===== config.mk =====
export PLATFORM = asap7
export DESIGN_NAME = arm_mem_arbiter
export DESIGN_NICKNAME = d
export VERILOG_FILES = /design/src/rtl/arm_mem_arbiter_pkg.sv /design/src/rtl/arm_mem_lane.sv /design/src/rtl/arm_mem_arbiter.sv
export SDC_FILE = /design/constraint.sdc
export NUM_CORES = 1
export LEC_CHECK = 0
export BUFFER_PORTS_ARGS = -buffer_cell BUFx2_ASAP7_75t_R
export CORE_AREA = 1 1 19 10.3
export CORNER = BC
export DETAILED_ROUTE_END_ITERATION = 7
export DIE_AREA = 0 0 20 11.3
export PLACE_DENSITY = 0.82
export REMOVE_ABC_BUFFERS = 1
export SYNTH_ARGS = -nofsm -noshare
export SYNTH_HDL_FRONTEND = slang
export SYNTH_HIERARCHICAL = 1
export SYNTH_MINIMUM_KEEP_SIZE = 0
export SYNTH_SLANG_ARGS = --single-unit

===== constraint.sdc =====
# times in ps, capacitances in fF
create_clock -name clk -period 362 [get_ports clk]
set_clock_uncertainty 20 [all_clocks]
set_input_delay 36.2 -clock clk [delete_from_list [all_inputs] [get_ports clk]]
set_output_delay 36.2 -clock clk [all_outputs]
set_load 1 [all_outputs]

===== src/rtl/arm_mem_arbiter_pkg.sv =====
// Shared definitions for the unified-memory arbiter: size codes, FSM states, read tag.
// Latency: n/a (types and constants only).
// Backpressure: n/a.
package arm_mem_arbiter_pkg;

    // Access size codes as driven by the core on its data bus
    localparam logic [1:0] MEM_B = 2'd0;
    localparam logic [1:0] MEM_H = 2'd1;
    localparam logic [1:0] MEM_W = 2'd2;

    // Arbiter FSM: a conflict costs exactly one extra memory slot (REPLAY)
    // and one quiet cycle (RELEASE) while the core re-presents stale requests.
    typedef enum logic [1:0] {
        ARB_IDLE    = 2'd0,
        ARB_REPLAY  = 2'd1,
        ARB_RELEASE = 2'd2
    } arb_state_t;

    // Describes the read issued last cycle so its returning word can be steered
    typedef struct packed {
        logic       vld;   // a read was issued last cycle
        logic       rom;   // 1 = fetch bus, 0 = data bus
        logic [1:0] size;  // access size of that read
        logic [1:0] lane;  // byte address bits [1:0] of that read
    } rd_tag_t;

endpackage


===== src/rtl/arm_mem_lane.sv =====
// Byte-lane steering: byte enables plus write replication (READ=0) or read extraction (READ=1).
// Latency: purely combinational.
// Backpressure: none; follows its inputs every cycle.
module arm_mem_lane
    import arm_mem_arbiter_pkg::*;
#(
    parameter bit READ = 1'b0
) (
    input  logic [1:0]  i_size,
    input  logic [1:0]  i_addr,
    input  logic [31:0] i_data,
    output logic [3:0]  o_be,
    output logic [31:0] o_data
);

    // Memory word shifted so the addressed byte sits in bits [7:0]
    logic [31:0] w_shift;
    assign w_shift = i_data >> {i_addr, 3'b000};

    // Lane selection; anything that is not byte or half behaves as a full word
    always_comb begin
        o_be   = 4'b1111;
        o_data = i_data;
        case (i_size)
            MEM_B: begin
                o_be   = 4'b0001 << i_addr;
                o_data = READ ? {24'h0, w_shift[7:0]} : {4{i_data[7:0]}};
            end
            MEM_H: begin
                // Halfwords are taken as aligned; bit 0 of the address is dropped
                o_be   = i_addr[1] ? 4'b1100 : 4'b0011;
                o_data = READ ? {16'h0, (i_addr[1] ? i_data[31:16] : i_data[15:0])}
                              : {2{i_data[15:0]}};
            end
            default: begin
                o_be   = 4'b1111;
                o_data = i_data;
            end
        endcase
    end

endmodule


===== src/rtl/arm_mem_arbiter.sv =====
// Arbitrates the core's fetch and data buses onto one single-port memory; data wins, fetch is replayed.
// Latency: read data 1 cycle after the request; a conflicted fetch returns 2 cycles after the request.
// Backpressure: freezes the core via o_core_en for the conflict and replay cycles.
// Optional: define ARB_CONFLICT_CNT_EN to add the saturating o_conflict_cnt output.
module arm_mem_arbiter
    import arm_mem_arbiter_pkg::*;
#(
    parameter int MEM_AW = 14
) (
    input  logic              clk,
    input  logic              rst,
    input  logic              i_en,
    output logic              o_core_en,
    input  logic              i_rom_en,
    input  logic [31:0]       i_rom_addr,
    output logic [31:0]       o_rom_data,
    input  logic              i_ram_en,
    input  logic              i_ram_wr,
    input  logic [1:0]        i_ram_size,
    input  logic [31:0]       i_ram_addr,
    input  logic [31:0]       i_ram_wdata,
    output logic [31:0]       o_ram_rdata,
    output logic              o_mem_en,
    output logic              o_mem_wr,
    output logic [3:0]        o_mem_be,
    output logic [MEM_AW-1:0] o_mem_addr,
    output logic [31:0]       o_mem_wdata,
    input  logic [31:0]       i_mem_rdata
`ifdef ARB_CONFLICT_CNT_EN
    ,
    output logic [15:0]       o_conflict_cnt
`endif
);

    arb_state_t        r_state;
    arb_state_t        w_next;
    logic [MEM_AW-1:0] r_rep_addr;
    rd_tag_t           r_tag;
    logic [31:0]       r_rom_hold;
    logic [31:0]       r_ram_hold;

    logic              w_stall;
    logic              w_mem_en;
    logic              w_mem_wr;
    logic              w_is_rom;
    logic              w_latch;
    logic [1:0]        w_acc_size;
    logic [1:0]        w_acc_lane;
    logic [MEM_AW-1:0] w_mem_addr;

    logic [3:0]        w_wr_be;
    logic [31:0]       w_wr_data;
    logic [3:0]        w_unused_rd_be;
    logic [31:0]       w_rd_data;
    logic              w_unused_addr_bits;

    // Address bits outside the memory window wrap; low fetch bits are word-aligned away
    assign w_unused_addr_bits = ^{i_rom_addr[31:MEM_AW+2], i_rom_addr[1:0],
                                  i_ram_addr[31:MEM_AW+2]};

    // Next state and memory request; reset forces the idle, no-access picture at once
    always_comb begin
        w_next     = r_state;
        w_stall    = 1'b0;
        w_mem_en   = 1'b0;
        w_mem_wr   = 1'b0;
        w_is_rom   = 1'b0;
        w_latch    = 1'b0;
        w_acc_size = MEM_W;
        w_acc_lane = 2'b00;
        w_mem_addr = '0;
        case (r_state)
            ARB_IDLE: begin
                if (i_en && !rst) begin
                    if (i_ram_en) begin
                        w_mem_en   = 1'b1;
                        w_mem_wr   = i_ram_wr;
                        w_acc_size = i_ram_size;
                        w_acc_lane = i_ram_addr[1:0];
                        w_mem_addr = i_ram_addr[MEM_AW+1:2];
                        if (i_rom_en) begin
                            w_stall = 1'b1;
                            w_latch = 1'b1;
                            w_next  = ARB_REPLAY;
                        end
                    end else if (i_rom_en) begin
                        w_mem_en   = 1'b1;
                        w_is_rom   = 1'b1;
                        w_mem_addr = i_rom_addr[MEM_AW+1:2];
                    end
                end
            end
            ARB_REPLAY: begin
                w_mem_en   = 1'b1;
                w_is_rom   = 1'b1;
                w_mem_addr = r_rep_addr;
                w_stall    = 1'b1;
                w_next     = ARB_RELEASE;
            end
            ARB_RELEASE: begin
                // Core still shows the requests we just served; wait for it to advance
                if (i_en) begin
                    w_next = ARB_IDLE;
                end
            end
            default: begin
                w_next = ARB_IDLE;
            end
        endcase
    end

    arm_mem_lane #(.READ(1'b0)) u_wr_lane (
        .i_size (w_acc_size),
        .i_addr (w_acc_lane),
        .i_data (i_ram_wdata),
        .o_be   (w_wr_be),
        .o_data (w_wr_data)
    );

    arm_mem_lane #(.READ(1'b1)) u_rd_lane (
        .i_size (r_tag.size),
        .i_addr (r_tag.lane),
        .i_data (i_mem_rdata),
        .o_be   (w_unused_rd_be),
        .o_data (w_rd_data)
    );

    assign o_core_en   = i_en & ~w_stall;
    assign o_mem_en    = w_mem_en;
    assign o_mem_wr    = w_mem_wr;
    assign o_mem_be    = w_mem_en ? w_wr_be : 4'b0000;
    assign o_mem_addr  = w_mem_addr;
    assign o_mem_wdata = (w_mem_en && w_mem_wr) ? w_wr_data : 32'h0;

    // Returning read goes straight out on its bus; otherwise each bus shows its last read
    assign o_rom_data  = (r_tag.vld &&  r_tag.rom) ? w_rd_data : r_rom_hold;
    assign o_ram_rdata = (r_tag.vld && !r_tag.rom) ? w_rd_data : r_ram_hold;

    // FSM state, replay address and read tag
    always_ff @(posedge clk or posedge rst) begin
        if (rst) begin
            r_state    <= ARB_IDLE;
            r_rep_addr <= '0;
            r_tag      <= '0;
        end else begin
            r_state <= w_next;
            if (w_latch) begin
                r_rep_addr <= i_rom_addr[MEM_AW+1:2];
            end
            r_tag.vld  <= w_mem_en & ~w_mem_wr;
            r_tag.rom  <= w_is_rom;
            r_tag.size <= w_acc_size;
            r_tag.lane <= w_acc_lane;
        end
    end

    // Hold registers keep read data visible until the next read on the same bus
    always_ff @(posedge clk or posedge rst) begin
        if (rst) begin
            r_rom_hold <= 32'h0;
            r_ram_hold <= 32'h0;
        end else if (r_tag.vld) begin
            if (r_tag.rom) begin
                r_rom_hold <= w_rd_data;
            end else begin
                r_ram_hold <= w_rd_data;
            end
        end
    end

`ifdef ARB_CONFLICT_CNT_EN
    logic [15:0] r_conflict_cnt;

    // Count conflicts (entries into REPLAY), sticking at all-ones
    always_ff @(posedge clk or posedge rst) begin
        if (rst) begin
            r_conflict_cnt <= 16'h0;
        end else if (r_state == ARB_IDLE && w_next == ARB_REPLAY &&
                     r_conflict_cnt != 16'hFFFF) begin
            r_conflict_cnt <= r_conflict_cnt + 16'h1;
        end
    end

    assign o_conflict_cnt = r_conflict_cnt;
`endif

endmodule


==> results of run 1 <==
[final timing paths]
check	from	end	slack (ps)	cells after the start
max in group asynchronous	rst	r_rom_hold[13]	263	3
min in group asynchronous	rst	r_rep_addr[4]	9	3
min	i_rom_addr[10]	r_rep_addr[8]	2	3
max	r_tag[5]	o_ram_rdata[9]	17	4
max reg2reg	r_tag[5]	r_ram_hold[5]	113	3
min reg2reg	r_rom_hold[28]	r_rom_hold[28]	26	2
[power by group]
part	total [mW]	internal, mW	switching, mW
clock	0.229	0.0927	0.136
sequential	0.494	0.458	0.0356
combinational	0.468	0.262	0.206
total	1.19	0.813	0.378
[placed cells by master, fill, tap and decap left out, types with 3 or more instances in the layout]
cell type and count:
BUFx2 261, OA21x2 86, DFFASRHQNx1 86, TIEHIx1 86, AND2x2 76, INVx1 74
NAND2x1 52, OR3x1 40, OA211x2 24, AO21x2 20, AO21x1 17, OR5x1 16
AO222x2 14, BUFx3 10, BUFx4 9, AO22x1 8, OAI21x1 8, OR2x2 6
AND3x1 6, INVx2 5, INVx5 3
[sequential cells by signal, summed over array words and instances (netlist names)]
register and count:
r_tag 6, r_state 2, r_rom_hold 32, r_ram_hold 32, r_rep_addr 14
[cell type report]
cell class / count / area share, %
tie: 86 / 3.65
inverter: 79 / 3.42
multi-input combinational: 385 / 38.0
sequential: 86 / 31.6
timing repair buffer: 272 / 19.5
clock buffer: 11 / 1.19
tap: 68 / 1.92
clock inverter: 5 / 0.679
[timing repair]
action                                  in CTS  in global routing
hold buffers                                42                  0
hold endpoints to repair                    39                  0
endpoints found under the setup margin       0                 10
setup buffers                                0                  2
[worst min-delay path: cells and delay by family]
family,cells,cell delay (ps)
compound gates,1,13
buf+inv,1,11
simple gates,1,25
[metal layers]
layer	track usage [%]	wire length [microns]	up-vias
M2	25.9	751	3779
M7	0	0	-
M1	-	-	2585
M6	0	0	0
M3	20.2	896	662
M4	7.46	395	106
M5	2.75	78	0
==> results_dict.tcl, run 1 <==
set metrics [dict create \
    status "completed" \
    io_pins 253 \
    multi_input_comb_area_sq_um 39.2 \
    ir_worst_vdd_uv 2700 \
    fmax_mhz 2900 \
    cts_tree "done" \
    grt_usage_pct 11.4 \
    place_area_sq_um 97.9 \
    dieArea_sq_um 226 \
    setup_tns_ps 0 \
    hpwl_microns 1560 \
    routed_wl_microns 2120 \
    worstSetupPathType "flop to primary output" \
    globalRouteOverflowTotal 0 \
    syn-cell-area_sq_um 80.6 \
    dr.pass1.iters 3 \
    maxSlewHeadroom_pct 41.8 \
    start_util_pct 49.0 \
    drt-initial-drc-count 157 \
    routabilityCongestion 0.588 \
    powerDensity_nw_per_um2 11600 \
    rsz0062_at_grt "false" \
    syn_inst 603 \
    slew_violations 0 \
    drive_above_1_share_pct 57.0 \
    critPathCaptureType "primary output" \
    period_needed_ps 345 \
    cts_root_buf "BUFx4" \
    post_drt_wl_per_cell_microns 2.14 \
    core_region_area_sq_um 165 \
    finalNonFillerCells 992 \
    pre_cts_slack_ps 62.8 \
    clock_latency_ps 49 \
    crit_family "simple AND/OR/NAND/NOR gates" \
    worstMarginPinSlew_ps 186 \
    fillers 931 \
    critPathRequiredTime_ps 306 \
    clockBufferDepth 2 \
    timing.hold.ws_ps 2.21 \
    h-tree-depth 3 \
    clkSlewWorstSetupHoldPaths_ps 23 \
    path_max_fanout 33 \
    fin_crit_sh_pct 95.3 \
    finalSetupViolCount 0 \
    regArea_sq_um 32.6 \
    fp.dieW_microns 20 \
    path_buf_inv 2 \
    finalWorstSetupSlack_ps 17.0 \
    maxCapViolCount 0 \
    numClockSinks 86 \
    final_net_count 1055 \
    vias 7132 \
    critPathLaunchType "flop" \
    grt_pass1_vias 6466 \
    grt_pass1_wl_microns 3270 \
    grt_max_degree 91 \
    via_per_inst 7.19 \
    p_leak_nw 55.9 \
    power_mw 1.19 \
    die_h_microns 11.3 \
    diodes 0 \
    drc 0 \
    fin_area_sq_um 103 \
    rows 34 \
    io_buffers 218 \
    arrival_ps 289 \
    cts_resized 0 \
    critical_path.max_stage_delay_ps 91 \
    hold_viol_final 0 \
    hp-class "input pin to flop" \
    avgSynthCellArea_sq_um 0.134 \
    cp_slowest_cell "NOR2x1" \
    yosysWarnings 34 \
    fin_util_pct 62.6 \
    synthToLayoutAreaGrowth_pct 27.9 \
    cts_made_buffers 9 \
    cp_cell_sequence "BUFx3 > NOR2x1 > OA21x2 > BUFx2" \
    ant_nets 0 \
    dp_cells 932 \
]
Note: power is estimated with default switching activity, not from simulation.
==> run 2, diff against run 1 <==
--- a/config.mk
+++ b/config.mk
@@ -5,11 +5,12 @@
 export SDC_FILE = /design/constraint.sdc
 export NUM_CORES = 1
 export LEC_CHECK = 0
+export ABC_AREA = 1
 export BUFFER_PORTS_ARGS = -buffer_cell BUFx2_ASAP7_75t_R
-export CORE_AREA = 1 1 19 10.3
+export CORE_AREA = 1 1 19.8 10.7
 export CORNER = BC
 export DETAILED_ROUTE_END_ITERATION = 7
-export DIE_AREA = 0 0 20 11.3
+export DIE_AREA = 0 0 20.8 11.7
 export PLACE_DENSITY = 0.82
 export REMOVE_ABC_BUFFERS = 1
 export SYNTH_ARGS = -nofsm -noshare
==> results_dict.tcl, run 2 <==
set metrics [dict create \
    ir_worst_vdd_uv 4140 \
    slew_violations 0 \
    grt_usage_pct 10.6 \
    avgSynthCellArea_sq_um 0.129 \
    diodes 0 \
    cp_slowest_cell "DFFASRHQNx1" \
    fmax_mhz 2930 \
    power_mw 1.67 \
    cts_setup_buffers 0 \
    routabilityCongestion 0.568 \
    timing.hold.ws_ps 4.22 \
    final_common_cell "BUFx2" \
    die_h_microns 11.7 \
    via_per_inst 6.45 \
    yosysWarnings 34 \
    rrSetupSlack_ps 126 \
    r2r_end "r_ram_hold[0]" \
    hold_viol_final 0 \
    finalSetupViolCount 0 \
    synthToLayoutAreaGrowth_pct 26.7 \
    vias 7162 \
    syn-cell-area_sq_um 90.0 \
    cp_cell_sequence "AND2x4 > INVx5 > NOR2x2 > AND2x2 > NOR2x2 > NAND2x1 > OAI21x1 > AND2x2 > BUFx2" \
    rsz0062_at_grt "false" \
    r2r_cells 8 \
    maxCapViolCount 0 \
    p_leak_nw 62.7 \
    reg2reg_from "r_tag[1]" \
    syn_inst 696 \
    drc 0 \
    top_regs "r_ram_hold: 32 flops, r_rom_hold: 32 flops, r_rep_addr: 14 flops" \
    final_cell_mix "BUFx2, NAND2x1, NOR2x1" \
    hp-class "input pin to flop" \
    worstHoldStart "i_rom_en" \
    period_needed_ps 342 \
    start_util_pct 50.8 \
    fin_area_sq_um 114 \
    core_region_area_sq_um 177 \
    critPathRequiredTime_ps 306 \
    worstMarginPinSlew_ps 158 \
    cts_tree "done" \
    globalRouteOverflowTotal 0 \
    hold_depth 4 \
    critical_path.max_stage_delay_ps 53 \
    path_max_fanout 20 \
    powerDensity_nw_per_um2 14700 \
    dp_cells 1031 \
    drt-initial-drc-count 147 \
    grt_pass1_wl_microns 3320 \
    ant_nets 0 \
    place_area_sq_um 108 \
    clkSlewWorstSetupHoldPaths_ps 20 \
    h-tree-depth 3 \
    setup_tns_ps 0 \
    critPathLaunchType "flop" \
    numClockSinks 86 \
    cts_root_buf "BUFx4" \
    io_pins 253 \
    critPathCaptureType "primary output" \
    grt_max_degree 88 \
    clockBufferDepth 2 \
    dr.pass1.iters 4 \
    fp.dieW_microns 20.8 \
    worstSetupPathType "flop to primary output" \
    rows 35 \
    hpwl_microns 1600 \
    post_drt_wl_per_cell_microns 1.90 \
    finalNonFillerCells 1110 \
    drive_above_1_share_pct 42.8 \
    arrival_ps 286 \
    clock_latency_ps 49 \
    final_net_count 1172 \
    dieArea_sq_um 243 \
    fin_crit_sh_pct 94.4 \
    maxSlewHeadroom_pct 50.5 \
    grt_pass1_vias 6882 \
    cts_made_buffers 9 \
    status "completed" \
    hold_path_end "r_tag[4]" \
    routed_wl_microns 2110 \
    io_buffers 218 \
]
## run 2: through the flow
| stage | setup slack [ps] | utilization [%] |
|---|---|---|
| detailed placement | 73.8 | 60.8 |
| global placement | 76.2 | 60.8 |
| global route | 9.03 | 64.4 |
| finish | 20.1 | 64.4 |
| floorplan | -33.9 | - |
| CTS | 18.8 | 64.4 |
## run 2: worst max-delay path by stage
stage                           from              end  slack (ps)
after detailed placement  r_state[0]  o_mem_wdata[10]          74
after global placement    r_state[0]  o_mem_wdata[10]          76
after floorplan                  rst  o_mem_wdata[10]         -34
after CTS                 r_state[0]  o_mem_wdata[10]          19
after global routing      r_state[0]   o_mem_wdata[8]           9
final                     r_state[0]   o_mem_wdata[8]          20
## run 2: final cells by class
class	instances	area [sq um]
timing repair buffer	295	22.0
clock inverter	2	0.160
fill	1003	63.0
inverter	85	3.92
multi-input combinational	473	48.0
sequential	86	32.6
tap	70	2.04
tie	86	3.76
clock buffer	13	1.63
## run 2: worst max-delay path, delay by kind of cell (launching register included)
family,cells,cell delay [ps]
AOI/OAI and AO/OA,1,10
DFF,1,53
buffers and inverters,2,30
and+or+nand+nor,6,134
## run 2: power breakdown
part           switching, mW  leakage, nW  internal, mW
logic                  0.392         51.4         0.400
registers             0.0696         9.84         0.575
clock network          0.121         1.45         0.116
total                  0.583         62.7          1.09
## run 2: metal layers
layer | routed length (microns) | vias to the layer above | global-route usage [%]
M3 | 897 | 506 | 18.7
M1 | - | 2757 | -
M2 | 785 | 3775 | 24.8
M5 | 92 | 2 | 2.85
M6 | 0 | 2 | 0
M4 | 336 | 120 | 6.08
M7 | 0 | - | 0
## run 2: what timing repair did
| action | in CTS | in global routing |
|---|---|---|
| hold endpoints to repair | 64 | 1 |
| resized for setup | 0 | 0 |
| hold buffers | 63 | 1 |
==> run 3, diff against run 2 <==
--- a/config.mk
+++ b/config.mk
@@ -7,11 +7,13 @@
 export LEC_CHECK = 0
 export ABC_AREA = 1
 export BUFFER_PORTS_ARGS = -buffer_cell BUFx2_ASAP7_75t_R
-export CORE_AREA = 1 1 19.8 10.7
+export CELL_PAD_IN_SITES_DETAIL_PLACEMENT = 1
+export CELL_PAD_IN_SITES_GLOBAL_PLACEMENT = 2
+export CORE_AREA = 1 1 24.9 13.2
 export CORNER = BC
 export DETAILED_ROUTE_END_ITERATION = 7
-export DIE_AREA = 0 0 20.8 11.7
-export PLACE_DENSITY = 0.82
+export DIE_AREA = 0 0 25.9 14.2
+export PLACE_DENSITY_LB_ADDON = 0.1
 export REMOVE_ABC_BUFFERS = 1
 export SYNTH_ARGS = -nofsm -noshare
 export SYNTH_HDL_FRONTEND = slang
==> results_dict.tcl, run 3 (same netlist as run 2, synthesis figures left out) <==
set metrics [dict create \
    drt-m2-wl_microns 902 \
    setup_tns_ps 0 \
    worstSetupPathType "flop to primary output" \
    finalWorstSetupSlack_ps 20.9 \
    power_mw 1.69 \
    cts_made_buffers 9 \
    vias 6970 \
    core_region_area_sq_um 284 \
    critPathLaunchType "flop" \
    maxCapViolCount 0 \
    fp.dieW_microns 25.9 \
    fin_area_sq_um 112 \
    diodes 0 \
    globalRouteOverflowTotal 0 \
    cts_resized 0 \
    powerDensity_nw_per_um2 15000 \
    p_leak_nw 61.3 \
    ant_nets 0 \
    grt_max_degree 88 \
    top_regs "r_ram_hold: 32 flops, r_rom_hold: 32 flops, r_rep_addr: 14 flops" \
    maxSlewHeadroom_pct 34.8 \
    grt_pass1_wl_microns 3730 \
    final_net_count 1136 \
    rrSetupSlack_ps 138 \
    synthToLayoutAreaGrowth_pct 24.7 \
    cts_root_buf "BUFx8" \
    critPathRequiredTime_ps 306 \
    dieArea_sq_um 368 \
    drt-initial-drc-count 71 \
    clockBufferDepth 2 \
    rsz0062_at_grt "false" \
    startpoint "r_state[0]" \
    dr.pass1.iters 3 \
    final_cell_mix "BUFx2, NAND2x1, NOR2x1" \
    post_drt_wl_per_cell_microns 2.21 \
    io_buffers 218 \
    io_pins 253 \
    drive_above_1_share_pct 40.7 \
    place_area_sq_um 108 \
    r2r_cells 7 \
    worstHoldStart "i_rom_addr[9]" \
    routabilityCongestion 0.546 \
    period_needed_ps 341 \
    clkSlewWorstSetupHoldPaths_ps 16 \
    final_common_cell "BUFx2" \
    hold_viol_final 0 \
    hpwl_microns 1840 \
    m3_length_microns 1130 \
    numClockSinks 86 \
    via_per_inst 6.38 \
    fmax_mhz 2930 \
    slew_violations 0 \
    fin_crit_sh_pct 94.2 \
    hp-class "input pin to flop" \
    die_h_microns 14.2 \
    ctsHoldBuffers 26 \
    h-tree-depth 3 \
    start_util_pct 31.7 \
    rows 44 \
    grt_pass1_vias 7183 \
    grt_usage_pct 8.21 \
    fillers 1888 \
    status "completed" \
    path_max_fanout 20 \
    arrival_ps 285 \
    clock_latency_ps 42 \
    drc 0 \
    worstSetupEndpoint "o_mem_wdata[15]" \
    route.m4.wl_microns 148 \
    cts_setup_buffers 0 \
    r2r_end "r_ram_hold[2]" \
    critPathCaptureType "primary output" \
    finalSetupViolCount 0 \
    worstMarginPinSlew_ps 209 \
    routed_wl_microns 2420 \
    pre_cts_slack_ps 70.4 \
    cts_tree "done" \
    ir_worst_vdd_uv 3060 \
    timing.hold.ws_ps 1.60 \
    reg2reg_from "r_tag[0]" \
]
==> run 3: cell types whose count changed in the layout (fill, tap and decap cells not counted), sizes merged <==
cell / change
INV: +3
BUF: -39
==> run 3: critical path, cell delays in order, from the launching register on <==
cell	delay (ps)
DFFASRHQNx1	51
AND2x4	23
INVx5	16
NOR2x2	11
AND2x2	21
NOR2x2	38
NAND2x1	24
OAI21x1	10
AND2x2	17
BUFx2	15
==> run 3: worst min path at each step <==
stage,endpoint,slack [ps],depth (start not counted)
after detailed placement,r_ram_hold[20],25,2
after global routing,r_rep_addr[7],0.06,4
after global placement,r_ram_hold[24],25,2
after floorplan,r_tag[0],20,1
final,r_rep_addr[7],2,4
after CTS,r_rep_addr[7],0.2,4
==> run 3: cell type report <==
class / count / area [sq um] / share of cell area (%)
well taps: 88 / 2.57 / 2.29
tie cells: 86 / 3.76 / 3.35
flip-flops and latches: 86 / 32.6 / 29.0
clock buffers: 10 / 1.65 / 1.47
inverters: 85 / 3.92 / 3.49
repair buffers: 259 / 19.4 / 17.3
multi-input cells: 473 / 48.0 / 42.7
clock inverters: 5 / 0.423 / 0.377
==> run 3: stage by stage <==
stage	cells	util [%]
after floorplan	730	-
after global placement	1049	38.1
after detailed placement	1050	38.2
after CTS	1091	39.6
after global routing	1092	39.6
final	1092	39.6
==> run 3: report_power, final <==
part | leakage [nW] | total [mW] | internal, mW | switching, mW
combinational | 49.8 | 0.778 | 0.393 | 0.385
clock | 1.72 | 0.260 | 0.124 | 0.136
sequential | 9.84 | 0.647 | 0.578 | 0.0699
total | 61.3 | 1.69 | 1.10 | 0.590
==> run 3: metal layers <==
metal / vias to the layer above / track usage [%]
M1: 2684 / -
M2: 3741 / 16.5
M3: 335 / 16.2
M4: 208 / 3.07
M5: 2 / 4.50
M6: 0 / 0
M7: - / 0
